[src/rtl/prg_loader_ctrl_if.sv]
// Memory write port between the PRG loader and the RAM/SDRAM write mux.
//   mem_req  : write request, held high until mem_ack is seen
//   mem_addr : 16-bit target address
//   mem_data : 8-bit write data
//   mem_ack  : write accepted this cycle
// master = loader side, slave = memory side.
interface prg_loader_ctrl_if;
  logic        mem_req;
  logic [15:0] mem_addr;
  logic [7:0]  mem_data;
  logic        mem_ack;

  modport master (
    output mem_req,
    output mem_addr,
    output mem_data,
    input  mem_ack
  );

  modport slave (
    input  mem_req,
    input  mem_addr,
    input  mem_data,
    output mem_ack
  );
endinterface

[src/rtl/prg_loader_ctrl.sv]
// PRG/cartridge download sequencer for the VIC-20 core.
// Takes the data_io byte stream, optionally strips the 2-byte load-address header, writes the
// payload to sequential addresses over a single req/ack port, then writes the BASIC
// end-of-program pointers into zero page and, if a byte landed at the autostart address,
// pulses force_reset.
// Ports:
//   clk_sys, reset_n        : clock, asynchronous active-low reset
//   dl_active/dl_wr         : download in progress / byte strobe
//   dl_addr/dl_data         : byte offset in the file / byte value
//   use_header              : bytes 0/1 carry the little-endian load address
//   mem                     : write port (master modport)
//   force_reset             : system reset request, RESET_HOLD cycles long
//   busy                    : controller not idle
//   overflow                : sticky, a byte was dropped because a write was pending
module prg_loader_ctrl #(
  parameter logic [15:0] DEFAULT_ADDR   = 16'hA000,
  parameter logic [15:0] AUTORESET_ADDR = 16'hA000,
  parameter int unsigned RESET_HOLD     = 16
) (
  input  logic                     clk_sys,
  input  logic                     reset_n,
  input  logic                     dl_active,
  input  logic                     dl_wr,
  input  logic [15:0]              dl_addr,
  input  logic [7:0]               dl_data,
  input  logic                     use_header,
  prg_loader_ctrl_if.master        mem,
  output logic                     force_reset,
  output logic                     busy,
  output logic                     overflow
);

  localparam logic [7:0] HoldLast = 8'(RESET_HOLD - 1);

  typedef enum logic [2:0] {StIdle, StLoad, StDrain, StInject, StResetPulse} state_e;

  state_e      state_q, state_d;
  logic        dl_active_q;
  logic        hdr_q, hdr_d;
  logic [15:0] next_addr_q, next_addr_d;
  logic        bytes_seen_q, bytes_seen_d;
  logic        armed_q, armed_d;
  logic        overflow_q, overflow_d;
  logic        mem_req_q, mem_req_d;
  logic [15:0] mem_addr_q, mem_addr_d;
  logic [7:0]  mem_data_q, mem_data_d;
  logic [2:0]  inj_cnt_q, inj_cnt_d;
  logic [7:0]  hold_cnt_q, hold_cnt_d;

  logic        ack_take;
  logic [15:0] addr_use;
  logic [7:0]  zp_addr;

  always_ff @(posedge clk_sys or negedge reset_n) begin
    if (!reset_n) begin
      state_q      <= StIdle;
      dl_active_q  <= 1'b0;
      hdr_q        <= 1'b0;
      next_addr_q  <= 16'h0000;
      bytes_seen_q <= 1'b0;
      armed_q      <= 1'b0;
      overflow_q   <= 1'b0;
      mem_req_q    <= 1'b0;
      mem_addr_q   <= 16'h0000;
      mem_data_q   <= 8'h00;
      inj_cnt_q    <= 3'd0;
      hold_cnt_q   <= 8'd0;
    end else begin
      state_q      <= state_d;
      dl_active_q  <= dl_active;
      hdr_q        <= hdr_d;
      next_addr_q  <= next_addr_d;
      bytes_seen_q <= bytes_seen_d;
      armed_q      <= armed_d;
      overflow_q   <= overflow_d;
      mem_req_q    <= mem_req_d;
      mem_addr_q   <= mem_addr_d;
      mem_data_q   <= mem_data_d;
      inj_cnt_q    <= inj_cnt_d;
      hold_cnt_q   <= hold_cnt_d;
    end
  end

  always_comb begin
    state_d      = state_q;
    hdr_d        = hdr_q;
    next_addr_d  = next_addr_q;
    bytes_seen_d = bytes_seen_q;
    armed_d      = armed_q;
    overflow_d   = overflow_q;
    mem_req_d    = mem_req_q;
    mem_addr_d   = mem_addr_q;
    mem_data_d   = mem_data_q;
    inj_cnt_d    = inj_cnt_q;
    hold_cnt_d   = hold_cnt_q;
    addr_use     = next_addr_q;
    // Zero-page pointer slots: $2D..$32 then $AE/$AF.
    zp_addr      = (inj_cnt_q < 3'd6) ? (8'h2D + {5'b0, inj_cnt_q})
                                      : (8'hA8 + {5'b0, inj_cnt_q});

    // An ack only counts against an outstanding request.
    ack_take = mem_req_q & mem.mem_ack;
    if (ack_take) begin
      mem_req_d = 1'b0;
    end

    case (state_q)
      StIdle: begin
        if (dl_active && !dl_active_q) begin
          state_d      = StLoad;
          hdr_d        = use_header;
          next_addr_d  = DEFAULT_ADDR;
          bytes_seen_d = 1'b0;
          armed_d      = 1'b0;
          overflow_d   = 1'b0;
        end
      end

      StLoad: begin
        if (dl_wr) begin
          if (hdr_q && dl_addr == 16'd0) begin
            next_addr_d[7:0] = dl_data;
          end else if (hdr_q && dl_addr == 16'd1) begin
            next_addr_d[15:8] = dl_data;
          end else if (mem_req_q) begin
            // Previous write still pending: drop this byte, keep the pointer.
            overflow_d = 1'b1;
          end else begin
            addr_use     = (!hdr_q && dl_addr == 16'd0) ? DEFAULT_ADDR : next_addr_q;
            mem_req_d    = 1'b1;
            mem_addr_d   = addr_use;
            mem_data_d   = dl_data;
            next_addr_d  = addr_use + 16'd1;
            bytes_seen_d = 1'b1;
            if (addr_use == AUTORESET_ADDR) begin
              armed_d = 1'b1;
            end
          end
        end
        if (!dl_active) begin
          state_d = StDrain;
        end
      end

      StDrain: begin
        if (!mem_req_q) begin
          inj_cnt_d = 3'd0;
          state_d   = bytes_seen_q ? StInject : StIdle;
        end
      end

      StInject: begin
        if (ack_take) begin
          inj_cnt_d = inj_cnt_q + 3'd1;
          if (inj_cnt_q == 3'd7) begin
            hold_cnt_d = 8'd0;
            state_d    = armed_q ? StResetPulse : StIdle;
          end
        end else if (!mem_req_q) begin
          // Even slots take the low byte of the end pointer, odd slots the high byte.
          mem_req_d  = 1'b1;
          mem_addr_d = {8'h00, zp_addr};
          mem_data_d = inj_cnt_q[0] ? next_addr_q[15:8] : next_addr_q[7:0];
        end
      end

      StResetPulse: begin
        hold_cnt_d = hold_cnt_q + 8'd1;
        if (hold_cnt_q == HoldLast) begin
          state_d = StIdle;
        end
      end

      default: state_d = StIdle;
    endcase
  end

  assign mem.mem_req  = mem_req_q;
  assign mem.mem_addr = mem_addr_q;
  assign mem.mem_data = mem_data_q;
  assign force_reset  = (state_q == StResetPulse);
  assign busy         = (state_q != StIdle);
  assign overflow     = overflow_q;

endmodule

[src/flat_wrapper.sv]
// flat-port wrapper written by rule: the top's interface ports become plain ports
module prg_loader_ctrl_flat 
#(
  parameter logic [15:0] DEFAULT_ADDR   = 16'hA000,
  parameter logic [15:0] AUTORESET_ADDR = 16'hA000,
  parameter int unsigned RESET_HOLD     = 16
)
  (clk_sys, reset_n, dl_active, dl_wr, dl_addr, dl_data, use_header, force_reset, busy, overflow, mem_mem_req, mem_mem_addr, mem_mem_data, mem_mem_ack);
  prg_loader_ctrl_if mem_i ();
  input  logic clk_sys;
  input  logic reset_n;
  input  logic dl_active;
  input  logic dl_wr;
  input  logic [15:0] dl_addr;
  input  logic [7:0] dl_data;
  input  logic use_header;
  output logic force_reset;
  output logic busy;
  output logic overflow;
  output wire logic [$bits(mem_i.mem_req)-1:0] mem_mem_req;
  output wire logic [$bits(mem_i.mem_addr)-1:0] mem_mem_addr;
  output wire logic [$bits(mem_i.mem_data)-1:0] mem_mem_data;
  input wire logic [$bits(mem_i.mem_ack)-1:0] mem_mem_ack;
  assign mem_mem_req = mem_i.mem_req;
  assign mem_mem_addr = mem_i.mem_addr;
  assign mem_mem_data = mem_i.mem_data;
  assign mem_i.mem_ack = mem_mem_ack;
  prg_loader_ctrl #(.DEFAULT_ADDR(DEFAULT_ADDR), .AUTORESET_ADDR(AUTORESET_ADDR), .RESET_HOLD(RESET_HOLD)) u_core (.clk_sys(clk_sys), .reset_n(reset_n), .dl_active(dl_active), .dl_wr(dl_wr), .dl_addr(dl_addr), .dl_data(dl_data), .use_header(use_header), .mem(mem_i), .force_reset(force_reset), .busy(busy), .overflow(overflow));
endmodule
[config.mk]
export PLATFORM = asap7
export DESIGN_NAME = prg_loader_ctrl_flat
export DESIGN_NICKNAME = d
export VERILOG_FILES = /design/src/rtl/prg_loader_ctrl_if.sv /design/src/rtl/prg_loader_ctrl.sv /design/src/flat_wrapper.sv
export SDC_FILE = /design/constraint.sdc
export NUM_CORES = 1
export LEC_CHECK = 0
export ABC_CLOCK_PERIOD_IN_PS = 510
export BUFFER_PORTS_ARGS = -buffer_cell BUFx3_ASAP7_75t_R
export CORE_MARGIN = 1
export CORE_UTILIZATION = 53
export CORNER = WC
export DETAILED_ROUTE_END_ITERATION = 7
export MAX_ROUTING_LAYER = M5
export PLACE_DENSITY = 0.77
export SYNTH_ARGS = -nofsm -noshare
export SYNTH_HDL_FRONTEND = slang
export SYNTH_SLANG_ARGS = --single-unit
[constraint.sdc]
# times in ps, capacitances in fF
create_clock -name clk_sys -period 510 [get_ports clk_sys]
set_input_delay 0 -clock clk_sys [delete_from_list [all_inputs] [get_ports clk_sys]]
set_output_delay 0 -clock clk_sys [all_outputs]
set_load 0.5 [all_outputs]
* Word level (Yosys, flattened, before mapping) *
Index checks and enable logic that the tools add are counted.

word-level totals
  bits in registers = 60
  output and inout port bits = 28

cells by class
  add/subtract/negate cells = 5
  magnitude comparators = 1
  equality and inequality tests = 25
  mux-type cells = 64
  bitwise logic cells = 1
  reductions and logical operators = 23

operators by type and width
  kind                   number
  $mux 16                10
  $mux 8                 14
  $pmux 16 s2            2
  $pmux 8 s2             2
  $mux 3                 9
  $mux 1                 20
  $reduce_and 6->1       3
  $add 16x1->16 const B  1
  $eq 16x1->1 const B    1
  $eq 16x16->1 const B   1
  $logic_not 16->1       1
  $ne 2x2->1 const B     8
  $pmux 3 s5             1
  $reduce_and 7->1       2
  $ne 2x1->1 const B     6
  $reduce_and 5->1       2
  $add 8x1->8 const B    1
  $add 8x3->8 const A    1
  $eq 8x4->1 const B     1
  $pmux 1 s2             4
  $reduce_bool 2->1      4
  $add 6x3->7 const A    1
  $eq 3x2->1 const B     2
  $eq 3x3->1 const B     2
  14 further kinds       20

* Longest topological paths before layout *
Gate-level depths: netlist of the first run.

  depth in word-level cells = 10
  mapped depth = 9
  mapped depth without buffers = 6

* Worst setup path after synthesis of the first run *
OpenSTA, ideal clock, no wires.

  path kind = register to register
  start = reg u_core.next_addr_q[3]
  end = reg u_core.next_addr_q[11]
  setup time = 35.1 ps
  arrival time = 470.0 ps
  required time = 474.9 ps
  setup slack = 4.9 ps
  stages on the path, launching flop included = 8
  path buffers = 1
  cells stage by stage = DFFASRHQNx1 -> OR5x2 -> OR4x1 -> BUFx6f -> OR4x1 -> XNOR2x1 -> AO221x1 -> OA21x2

between the ends
  word-level cells in the longest chain between the ends = 7

ends and longest elaborated chain
  item                    RTL line                RTL
  start, declared         prg_loader_ctrl.sv:40   logic [15:0] next_addr_q, next_addr_d;
  start signal, assigned  prg_loader_ctrl.sv:72   next_addr_q <= next_addr_d;
  $mux 16                 prg_loader_ctrl.sv:129  addr_use = (!hdr_q && dl_addr == 16'd0) ? DEFAULT_ADDR : next_addr_q;
  $add 16x1->16           prg_loader_ctrl.sv:133  next_addr_d = addr_use + 16'd1;
  $mux 16                 prg_loader_ctrl.sv:125  end else if (mem_req_q) begin
  $mux 8                  prg_loader_ctrl.sv:123  end else if (hdr_q && dl_addr == 16'd1) begin
  $mux 8                  prg_loader_ctrl.sv:121  if (hdr_q && dl_addr == 16'd0) begin
  $mux 16                 prg_loader_ctrl.sv:120  if (dl_wr) begin
  $pmux 16 s2             prg_loader_ctrl.sv:107  case (state_q)

No other way between the ends. The select of a mux whose other input is x is not followed.
A chain may end at the register's enable or synchronous reset.

* Worst setup path after layout of the first run *
  start = reg u_core.next_addr_q[2]
  end = reg u_core.next_addr_q[11]

The elaborated chain is that of the path after synthesis.

==> impl_table.tex, run 1 <==
\begin{tabular}{lr}
\hline
Metric & Value \\
\hline
\multicolumn{2}{l}{\textbf{Drt}} \\
Number of vias after detailed routing & 4,598 \\
Wirelength, routed & 1250 µm \\
DR vias/cell & 6.89 \\
DRC violation count after routing & 0 \\
Post-DR wirelength/cell & 1.87 µm \\
DRC marker count from the first detailed-route iteration & 108 \\
First drt pass iteration count & 4 \\
Final antenna-violating net count & 0 \\
\multicolumn{2}{l}{\textbf{Clock tree}} \\
Root cell of the clock tree & BUFx2\_ASAP7\_75t\_R \\
Number of buffers created by CTS & 9 \\
Max H-tree Level & 3 \\
Clock Sinks & 60 \\
Buffers inserted during post-CTS setup optimization & 0 \\
Number of buffers on the longest clock path & 2 \\
Clock input transition at the sequential cells of the worst setup and hold paths & 52 ps \\
TritonCTS clock tree & done \\
Skew-Pair Late Insertion Delay & 97 ps \\
Post-CTS Hold Fix Bufs & 33 \\
\multicolumn{2}{l}{\textbf{Setup path}} \\
Critical path endpoint category & register \\
Crit path kind & register to register \\
Critical Path Most Common Cell & OR4x1\_ASAP7\_75t\_R \\
Crit path arrival time & 565 ps \\
Master of the slowest instance on the critical path & DFFASRHQNx1\_ASAP7\_75t\_R \\
Maximum cell stage delay along the critical path & 102 ps \\
Launching element type of the critical path & register \\
Sequence of cells on the critical path & OR5x2 -> OR4x1 -> OR4x1 -> XNOR2x1 -> AO221x1 -> OA21x2 \\
Required time of the critical path & 581 ps \\
Maximum fanout encountered on the critical timing path & 10 \\
\multicolumn{2}{l}{\textbf{Logic synthesis}} \\
Portion of synthesized cell area occupied by the leading cell type & 40.3\% \\
Number of unique standard cell types used by synthesis & 41 \\
Yosys warning total & 1 \\
Synth Register Bits & 60 \\
Commonest register cell after synthesis & DFFASRHQNx1\_ASAP7\_75t\_R \\
Yosys top cell by area & DFFASRHQNx1\_ASAP7\_75t\_R \\
Syn Inst Count & 425 \\
Syn Std Cell Area & 56.5 µm² \\
Ranking of synthesized cells by area & DFFASRHQNx1\_ASAP7\_75t\_R 40\%, AO21x1\_ASAP7\_75t\_R 7.0\%, OA21x2\_ASAP7\_75t\_R 6.1\%, INVx1\_ASAP7\_75t\_R 4.6\%, OAI21x1\_ASAP7\_75t\_R 4.3\% \\
Async set-reset flop share out of synthesis & 100\% \\
Avg Cell Area, Syn & 0.133 µm² \\
Seq/Total Area, Yosys & 40.3\% \\
\multicolumn{2}{l}{\textbf{Timing}} \\
Final count of pins violating max slew & 0 \\
Number of hold violations in the final report & 0 \\
Highest attainable clock frequency & 2020 MHz \\
Min cycle time layout & 494 ps \\
Worst-case headroom to the max-slew limit & 45.6\% \\
Setup repair after global routing missed its margin & false \\
Fin Setup TNS & 0 ps \\
Crit share post-route & 96.9\% \\
Worst Skew & 9.91 ps \\
Worst-margin pin slew & 174 ps \\
Number of failing setup endpoints in the final timing report & 0 \\
\multicolumn{2}{l}{\textbf{Worst hold path}} \\
Class of the most critical hold timing path & input pin to async pin \\
\multicolumn{2}{l}{\textbf{Floorplanning}} \\
Floorplan die area & 152 µm² \\
Number of rows in the core area & 37 \\
Die span in x & 12.3 µm \\
I/O pin total & 58 \\
Initial cell density of the core & 55.1\% \\
Floorplan core area & 102 µm² \\
Chip Height & 12.3 µm \\
\multicolumn{2}{l}{\textbf{Cells and area}} \\
Most common cell after layout, fill and taps aside & BUFx2\_ASAP7\_75t\_R \\
Layout overhead on the synthesized area & 24.2\% \\
Antenna fix cells & 0 \\
Ratio of cells with drive above 1 in the final layout & 37.6\% \\
Nets & 618 \\
Most used cells in the layout excluding fill and tap cells & 73 x BUFx2\_ASAP7\_75t\_R, 60 x DFFASRHQNx1\_ASAP7\_75t\_R, 60 x TIEHIx1\_ASAP7\_75t\_R, 59 x INVx1\_ASAP7\_75t\_R, 57 x BUFx3\_ASAP7\_75t\_R \\
Layout filler cell count & 590 \\
Finished Core Util & 68.4\% \\
\multicolumn{2}{l}{\textbf{Global routing}} \\
Overall Global Routing Usage & 13.4\% \\
Global-route wire length before repair & 2020 µm \\
Largest net degree at the start of global routing & 48 \\
Vias in the first global route & 4,173 \\
Remaining Overflow, GRT & 0 \\
\multicolumn{2}{l}{\textbf{Pwr}} \\
Worst IR drop on VDD & 0.00370 V \\
Static Leakage & 0.724 µW \\
Pwr per Cell Area & 8260 mW/mm² \\
\multicolumn{2}{l}{\textbf{Flow run}} \\
Maximum capacitance violations & 0 \\
\multicolumn{2}{l}{\textbf{Outcome}} \\
Run status & complete, no violations \\
\multicolumn{2}{l}{\textbf{Place}} \\
Weighted congestion at the end of routability-driven global placement & 0.670 \\
Number of I/O port buffers & 57 \\
Hpwl dp & 953 µm \\
\hline
\end{tabular}
-- metal layers --
| layer | vias up | GRT usage [%] | part of all wire, % | routed length [µm] |
|---|---|---|---|---|
| M1 | 1760 | - | - | - |
| M2 | 2471 | 25.1 | 37 | 458 |
| M3 | 328 | 20.0 | 48 | 603 |
| M4 | 39 | 3.04 | 12 | 156 |
| M5 | 0 | 2.60 | 2.4 | 30 |
| M6 | 0 | - | 0 | 0 |
| M7 | - | - | 0 | 0 |
-- state kept, by name, summed over array words and instances, names as in the netlist --
name	count
u_core.hold_cnt_q	8
u_core.overflow	1
u_core.bytes_seen_q	1
u_core.armed_q	1
u_core.dl_active_q	1
u_core.hdr_q	1
u_core.next_addr_q	16
u_core.mem.mem_req	1
u_core.mem.mem_addr	16
u_core.inj_cnt_q	3
u_core.state_q	3
u_core.mem.mem_data	8
-- path summary, 6_finish.rpt --
| path | endpoint | from | depth (start not counted) | slack [ps] |
|---|---|---|---|---|
| min | u_core.hdr_q | reset_n | 6 | 6 |
| min reg2reg | u_core.mem.mem_addr[10] | u_core.mem.mem_addr[10] | 1 | 81 |
| min in group clk_sys | u_core.next_addr_q[3] | dl_data[3] | 5 | 9 |
| max reg2reg | u_core.next_addr_q[11] | u_core.next_addr_q[2] | 6 | 16 |
| max in group asynchronous | u_core.mem.mem_addr[7] | reset_n | 6 | 426 |
| max | u_core.next_addr_q[11] | u_core.next_addr_q[2] | 6 | 16 |
-- synth_stat cells (2+ instances only) --
master,number
NOR2x1_ASAP7_75t_R,7
BUFx6f_ASAP7_75t_R,4
DFFASRHQNx1_ASAP7_75t_R,60
AO32x1_ASAP7_75t_R,11
OR4x2_ASAP7_75t_R,2
AND2x2_ASAP7_75t_R,5
OR3x2_ASAP7_75t_R,2
XNOR2x2_ASAP7_75t_R,2
NAND2x1_ASAP7_75t_R,24
AND4x1_ASAP7_75t_R,5
AND5x1_ASAP7_75t_R,4
AND3x1_ASAP7_75t_R,14
OR3x1_ASAP7_75t_R,28
OA211x2_ASAP7_75t_R,19
AO221x1_ASAP7_75t_R,3
OR2x2_ASAP7_75t_R,12
OA21x2_ASAP7_75t_R,34
AOI22x1_ASAP7_75t_R,2
BUFx3_ASAP7_75t_R,3
AO21x1_ASAP7_75t_R,45
BUFx2_ASAP7_75t_R,21
OR4x1_ASAP7_75t_R,10
AOI221x1_ASAP7_75t_R,2
AOI21x1_ASAP7_75t_R,9
AO22x1_ASAP7_75t_R,2
INVx1_ASAP7_75t_R,59
OAI21x1_ASAP7_75t_R,21
AO22x2_ASAP7_75t_R,2
-- metrics by stage --
step,setup slack [ps],instance area [µm²],hold WS [ps],std cells,total power (µW)
2_1_floorplan,4.85,59.0,-28.2,484,432
3_3_place_gp,37.0,65.5,11.4,610,491
3_5_place_dp,31.4,65.5,12.2,610,496
4_1_cts,25.9,69.5,1.57,659,576
5_1_grt,0.247,70.1,0.758,667,601
6_report,15.9,70.1,5.79,667,579
-- cell families after synthesis --
| family | count (synthesis) | share of synthesized area, % |
|---|---|---|
| buffers and inverters | 90 | 9.30 |
| xor gates and xnor gates | 4 | 1.16 |
| and+or+nand+nor | 116 | 19.3 |
| AOI/OAI and AO/OA | 154 | 29.9 |
| DFF | 60 | 40.3 |
| other | 1 | 0.0775 |
-- layout make-up --
type | instances | area, µm² | area share, %
timing repair buffer | 123 | 9.94 | 14.2
tie | 60 | 2.62 | 3.74
clock buffer | 12 | 1.24 | 1.77
tap | 74 | 2.16 | 3.08
clock inverter | 4 | 0.350 | 0.499
sequential | 60 | 22.7 | 32.4
inverter | 60 | 2.64 | 3.76
multi-input combinational | 274 | 28.4 | 40.5
-- critical path: cells and delay by family, from the launching register on --
| kind | cells | cell delay, ps |
|---|---|---|
| AND/OR/NAND/NOR | 3 | 270 |
| XOR/XNOR | 1 | 23 |
| flip-flops | 1 | 102 |
| AO/OA/AOI/OAI | 2 | 71 |
-- power breakdown --
group,switching (µW),leakage (µW),internal (µW)
clock network,42.7,0.0259,35.1
registers,29.9,0.137,150
logic,153,0.560,167
Note: power is estimated with default switching activity, not from simulation.
==> inputs of run 2 (changes only) <==
CORE_UTILIZATION = 39   (was 53)
PLACE_DENSITY = 0.59   (was 0.77)
==> impl_table.tex, run 2 (synthesis gave the netlist of run 1 again) <==
\begin{tabular}{lr}
\hline
Metric & Value \\
\hline
\multicolumn{2}{l}{\textbf{Drt}} \\
Final antenna-violating net count & 0 (unchanged) \\
Post-DR wirelength/cell & 1.92 µm (+2.4\%) \\
DRC marker count from the first detailed-route iteration & 90 (-17\%) \\
DR vias/cell & 6.67 (-3.2\%) \\
First drt pass iteration count & 3 (-1) \\
Wirelength, routed & 1290 µm (+3.1\%) \\
DRC violation count after routing & 0 (unchanged) \\
Number of vias after detailed routing & 4,482 (-2.5\%) \\
\multicolumn{2}{l}{\textbf{Place}} \\
Cell Area, Placed & 66.1 µm² (+0.96\%) \\
Number of I/O port buffers & 57 (unchanged) \\
Hpwl dp & 1010 µm (+5.7\%) \\
Weighted congestion at the end of routability-driven global placement & 0.639 (-4.6\%) \\
Number of cells after detailed placement & 628 (+3.0\%) \\
\multicolumn{2}{l}{\textbf{Cells and area}} \\
Final Non-Filler Cells & 672 (+0.75\%) \\
Final cell area excluding filler cells & 70.0 µm² (-0.17\%) \\
Layout overhead on the synthesized area & 24.0\% \\
Ratio of cells with drive above 1 in the final layout & 36.6\% (-0.96 points) \\
Most used cells in the layout excluding fill and tap cells & 60 x DFFASRHQNx1\_ASAP7\_75t\_R, 60 x TIEHIx1\_ASAP7\_75t\_R, 59 x INVx1\_ASAP7\_75t\_R, 59 x BUFx2\_ASAP7\_75t\_R, 57 x BUFx3\_ASAP7\_75t\_R \\
Antenna fix cells & 0 (unchanged) \\
Nets & 611 (-1.1\%) \\
Layout filler cell count & 828 (+40\%) \\
\multicolumn{2}{l}{\textbf{Setup path}} \\
Total number of cells along the worst setup path & 6 (unchanged) \\
Crit path kind & register to register \\
Top cell family by delay on the critical path & compound AO/OA/AOI/OAI gates \\
Critical path endpoint category & register \\
Register-to-Register Setup Slack & 21 ps (+5 ps) \\
Origin of the critical flop-to-flop path & u\_core.state\_q[1] \\
Maximum cell stage delay along the critical path & 122 ps (+19 ps) \\
Buffering stage count on the worst path with inverters included & 2 (+2) \\
Master of the slowest instance on the critical path & DFFASRHQNx1\_ASAP7\_75t\_R \\
Launching element type of the critical path & register \\
Worst R2R End & u\_core.hold\_cnt\_q[1] \\
Required time of the critical path & 571 ps (-10 ps) \\
Maximum fanout encountered on the critical timing path & 13 (+3) \\
Crit path arrival time & 551 ps (-15 ps) \\
Sequence of cells on the critical path & INVx1 -> BUFx2 -> AND3x1 -> AO22x1 -> AO21x1 -> OA21x2 \\
R2R depth & 6 (unchanged) \\
\multicolumn{2}{l}{\textbf{Outcome}} \\
Run status & complete, no violations \\
\multicolumn{2}{l}{\textbf{Pwr}} \\
Worst IR drop on VDD & 0.00190 V (-49\%) \\
Pwr per Cell Area & 8300 mW/mm² (+0.53\%) \\
Static Leakage & 0.716 µW (-1.1\%) \\
\multicolumn{2}{l}{\textbf{Floorplanning}} \\
Die span in x & 14.0 µm (+14\%) \\
Chip Height & 14.0 µm (+14\%) \\
Floorplan core area & 142 µm² (+39\%) \\
Floorplan die area & 197 µm² (+30\%) \\
Number of rows in the core area & 44 (+19\%) \\
I/O pin total & 58 (unchanged) \\
Initial cell density of the core & 39.6\% (-15 points) \\
\multicolumn{2}{l}{\textbf{Timing}} \\
Worst-case headroom to the max-slew limit & 50.2\% (+4.6 points) \\
Setup repair after global routing missed its margin & false \\
Number of failing setup endpoints in the final timing report & 0 (unchanged) \\
Final count of pins violating max slew & 0 (unchanged) \\
Fin Setup TNS & 0 ps (unchanged) \\
Worst-margin pin slew & 159 ps (-14.6 ps) \\
Number of hold violations in the final report & 0 (unchanged) \\
Final Hold Slack & 3.98 ps (-1.81 ps) \\
Worst Skew & 6.01 ps (-3.90 ps) \\
Min cycle time layout & 489 ps (-4.86 ps) \\
Crit share post-route & 95.9\% (-0.95 points) \\
Highest attainable clock frequency & 2040 MHz (+0.99\%) \\
\multicolumn{2}{l}{\textbf{Clock tree}} \\
TritonCTS clock tree & done \\
Skew-Pair Late Insertion Delay & 90 ps (-7 ps) \\
Number of buffers created by CTS & 9 (unchanged) \\
Clock input transition at the sequential cells of the worst setup and hold paths & 31 ps (-21 ps) \\
Buffers inserted during post-CTS setup optimization & 0 (unchanged) \\
Number of buffers on the longest clock path & 2 (unchanged) \\
Clock Sinks & 60 (unchanged) \\
Max H-tree Level & 3 (unchanged) \\
Root cell of the clock tree & BUFx4\_ASAP7\_75t\_R \\
\multicolumn{2}{l}{\textbf{Global routing}} \\
Remaining Overflow, GRT & 0 (unchanged) \\
Largest net degree at the start of global routing & 49 (+2.1\%) \\
Vias in the first global route & 4,120 (-1.3\%) \\
Overall Global Routing Usage & 10.7\% (-2.8 points) \\
Global-route wire length before repair & 2040 µm (+0.84\%) \\
\multicolumn{2}{l}{\textbf{Worst hold path}} \\
Class of the most critical hold timing path & input pin to async pin \\
\multicolumn{2}{l}{\textbf{Flow run}} \\
Maximum capacitance violations & 0 (unchanged) \\
\hline
\end{tabular}
run 2: cell types whose count changed in the layout (fill, tap and decap cells not counted), sizes merged:
cell	before	now
BUF	135	129
INV	64	61
run 2: report_power, final:
group          switching (µW)  internal (µW)  leakage [µW]
clock                    37.3           43.5        0.0277
combinational             152            168         0.551
sequential               28.7            151         0.137
run 2: cell type report:
cell class,count,area [µm²],share of cell area [%]
Clock buffer,13,1.55,2.21
Clock inverter,1,0.0729,0.104
Inverter,60,2.64,3.77
Multi-Input combinational cell,274,28.4,40.6
Sequential cell,60,22.7,32.5
Tap cell,88,2.57,3.67
Tie cell,60,2.62,3.75
Timing Repair Buffer,116,9.39,13.4
run 2: tightest hold or removal path: cells and delay by family:
kind,cells,cell delay [ps]
buffers and inverters,5,141
run 2: layer usage:
metal | GRT usage (%) | up-vias | wire length [µm]
M7 | - | - | 0
M6 | - | 0 | 0
M5 | 2.61 | 0 | 32
M4 | 2.48 | 34 | 110
M3 | 15.4 | 231 | 611
M2 | 19.7 | 2472 | 533
M1 | - | 1745 | -
run 2: how the worst max path moves through the flow:
stage                          start                     end  slack (ps)
2_1_floorplan  u_core.next_addr_q[3]  u_core.next_addr_q[11]           5
3_3_place_gp   u_core.next_addr_q[2]  u_core.next_addr_q[11]          31
3_5_place_dp   u_core.next_addr_q[2]  u_core.next_addr_q[11]          26
4_1_cts            u_core.state_q[1]    u_core.hold_cnt_q[5]          21
5_1_grt            u_core.state_q[1]    u_core.hold_cnt_q[6]           6
6_report           u_core.state_q[1]    u_core.hold_cnt_q[1]          21
run 2: repair_timing:
action / CTS / global route
endpoints found under the setup margin: 0 / 0
hold endpoints to repair: 78 / 2
hold buffers: 28 / 2
run 2: metrics by stage:
stage | total power (µW) | utilization (%) | worst slack (ps)
after floorplan | 432 | - | 4.85
after global placement | 496 | 46.4 | 30.7
after detailed placement | 499 | 46.4 | 25.5
after CTS | 584 | 49.1 | 21.2
after global routing | 607 | 49.2 | 6.39
final | 581 | 49.2 | 20.7
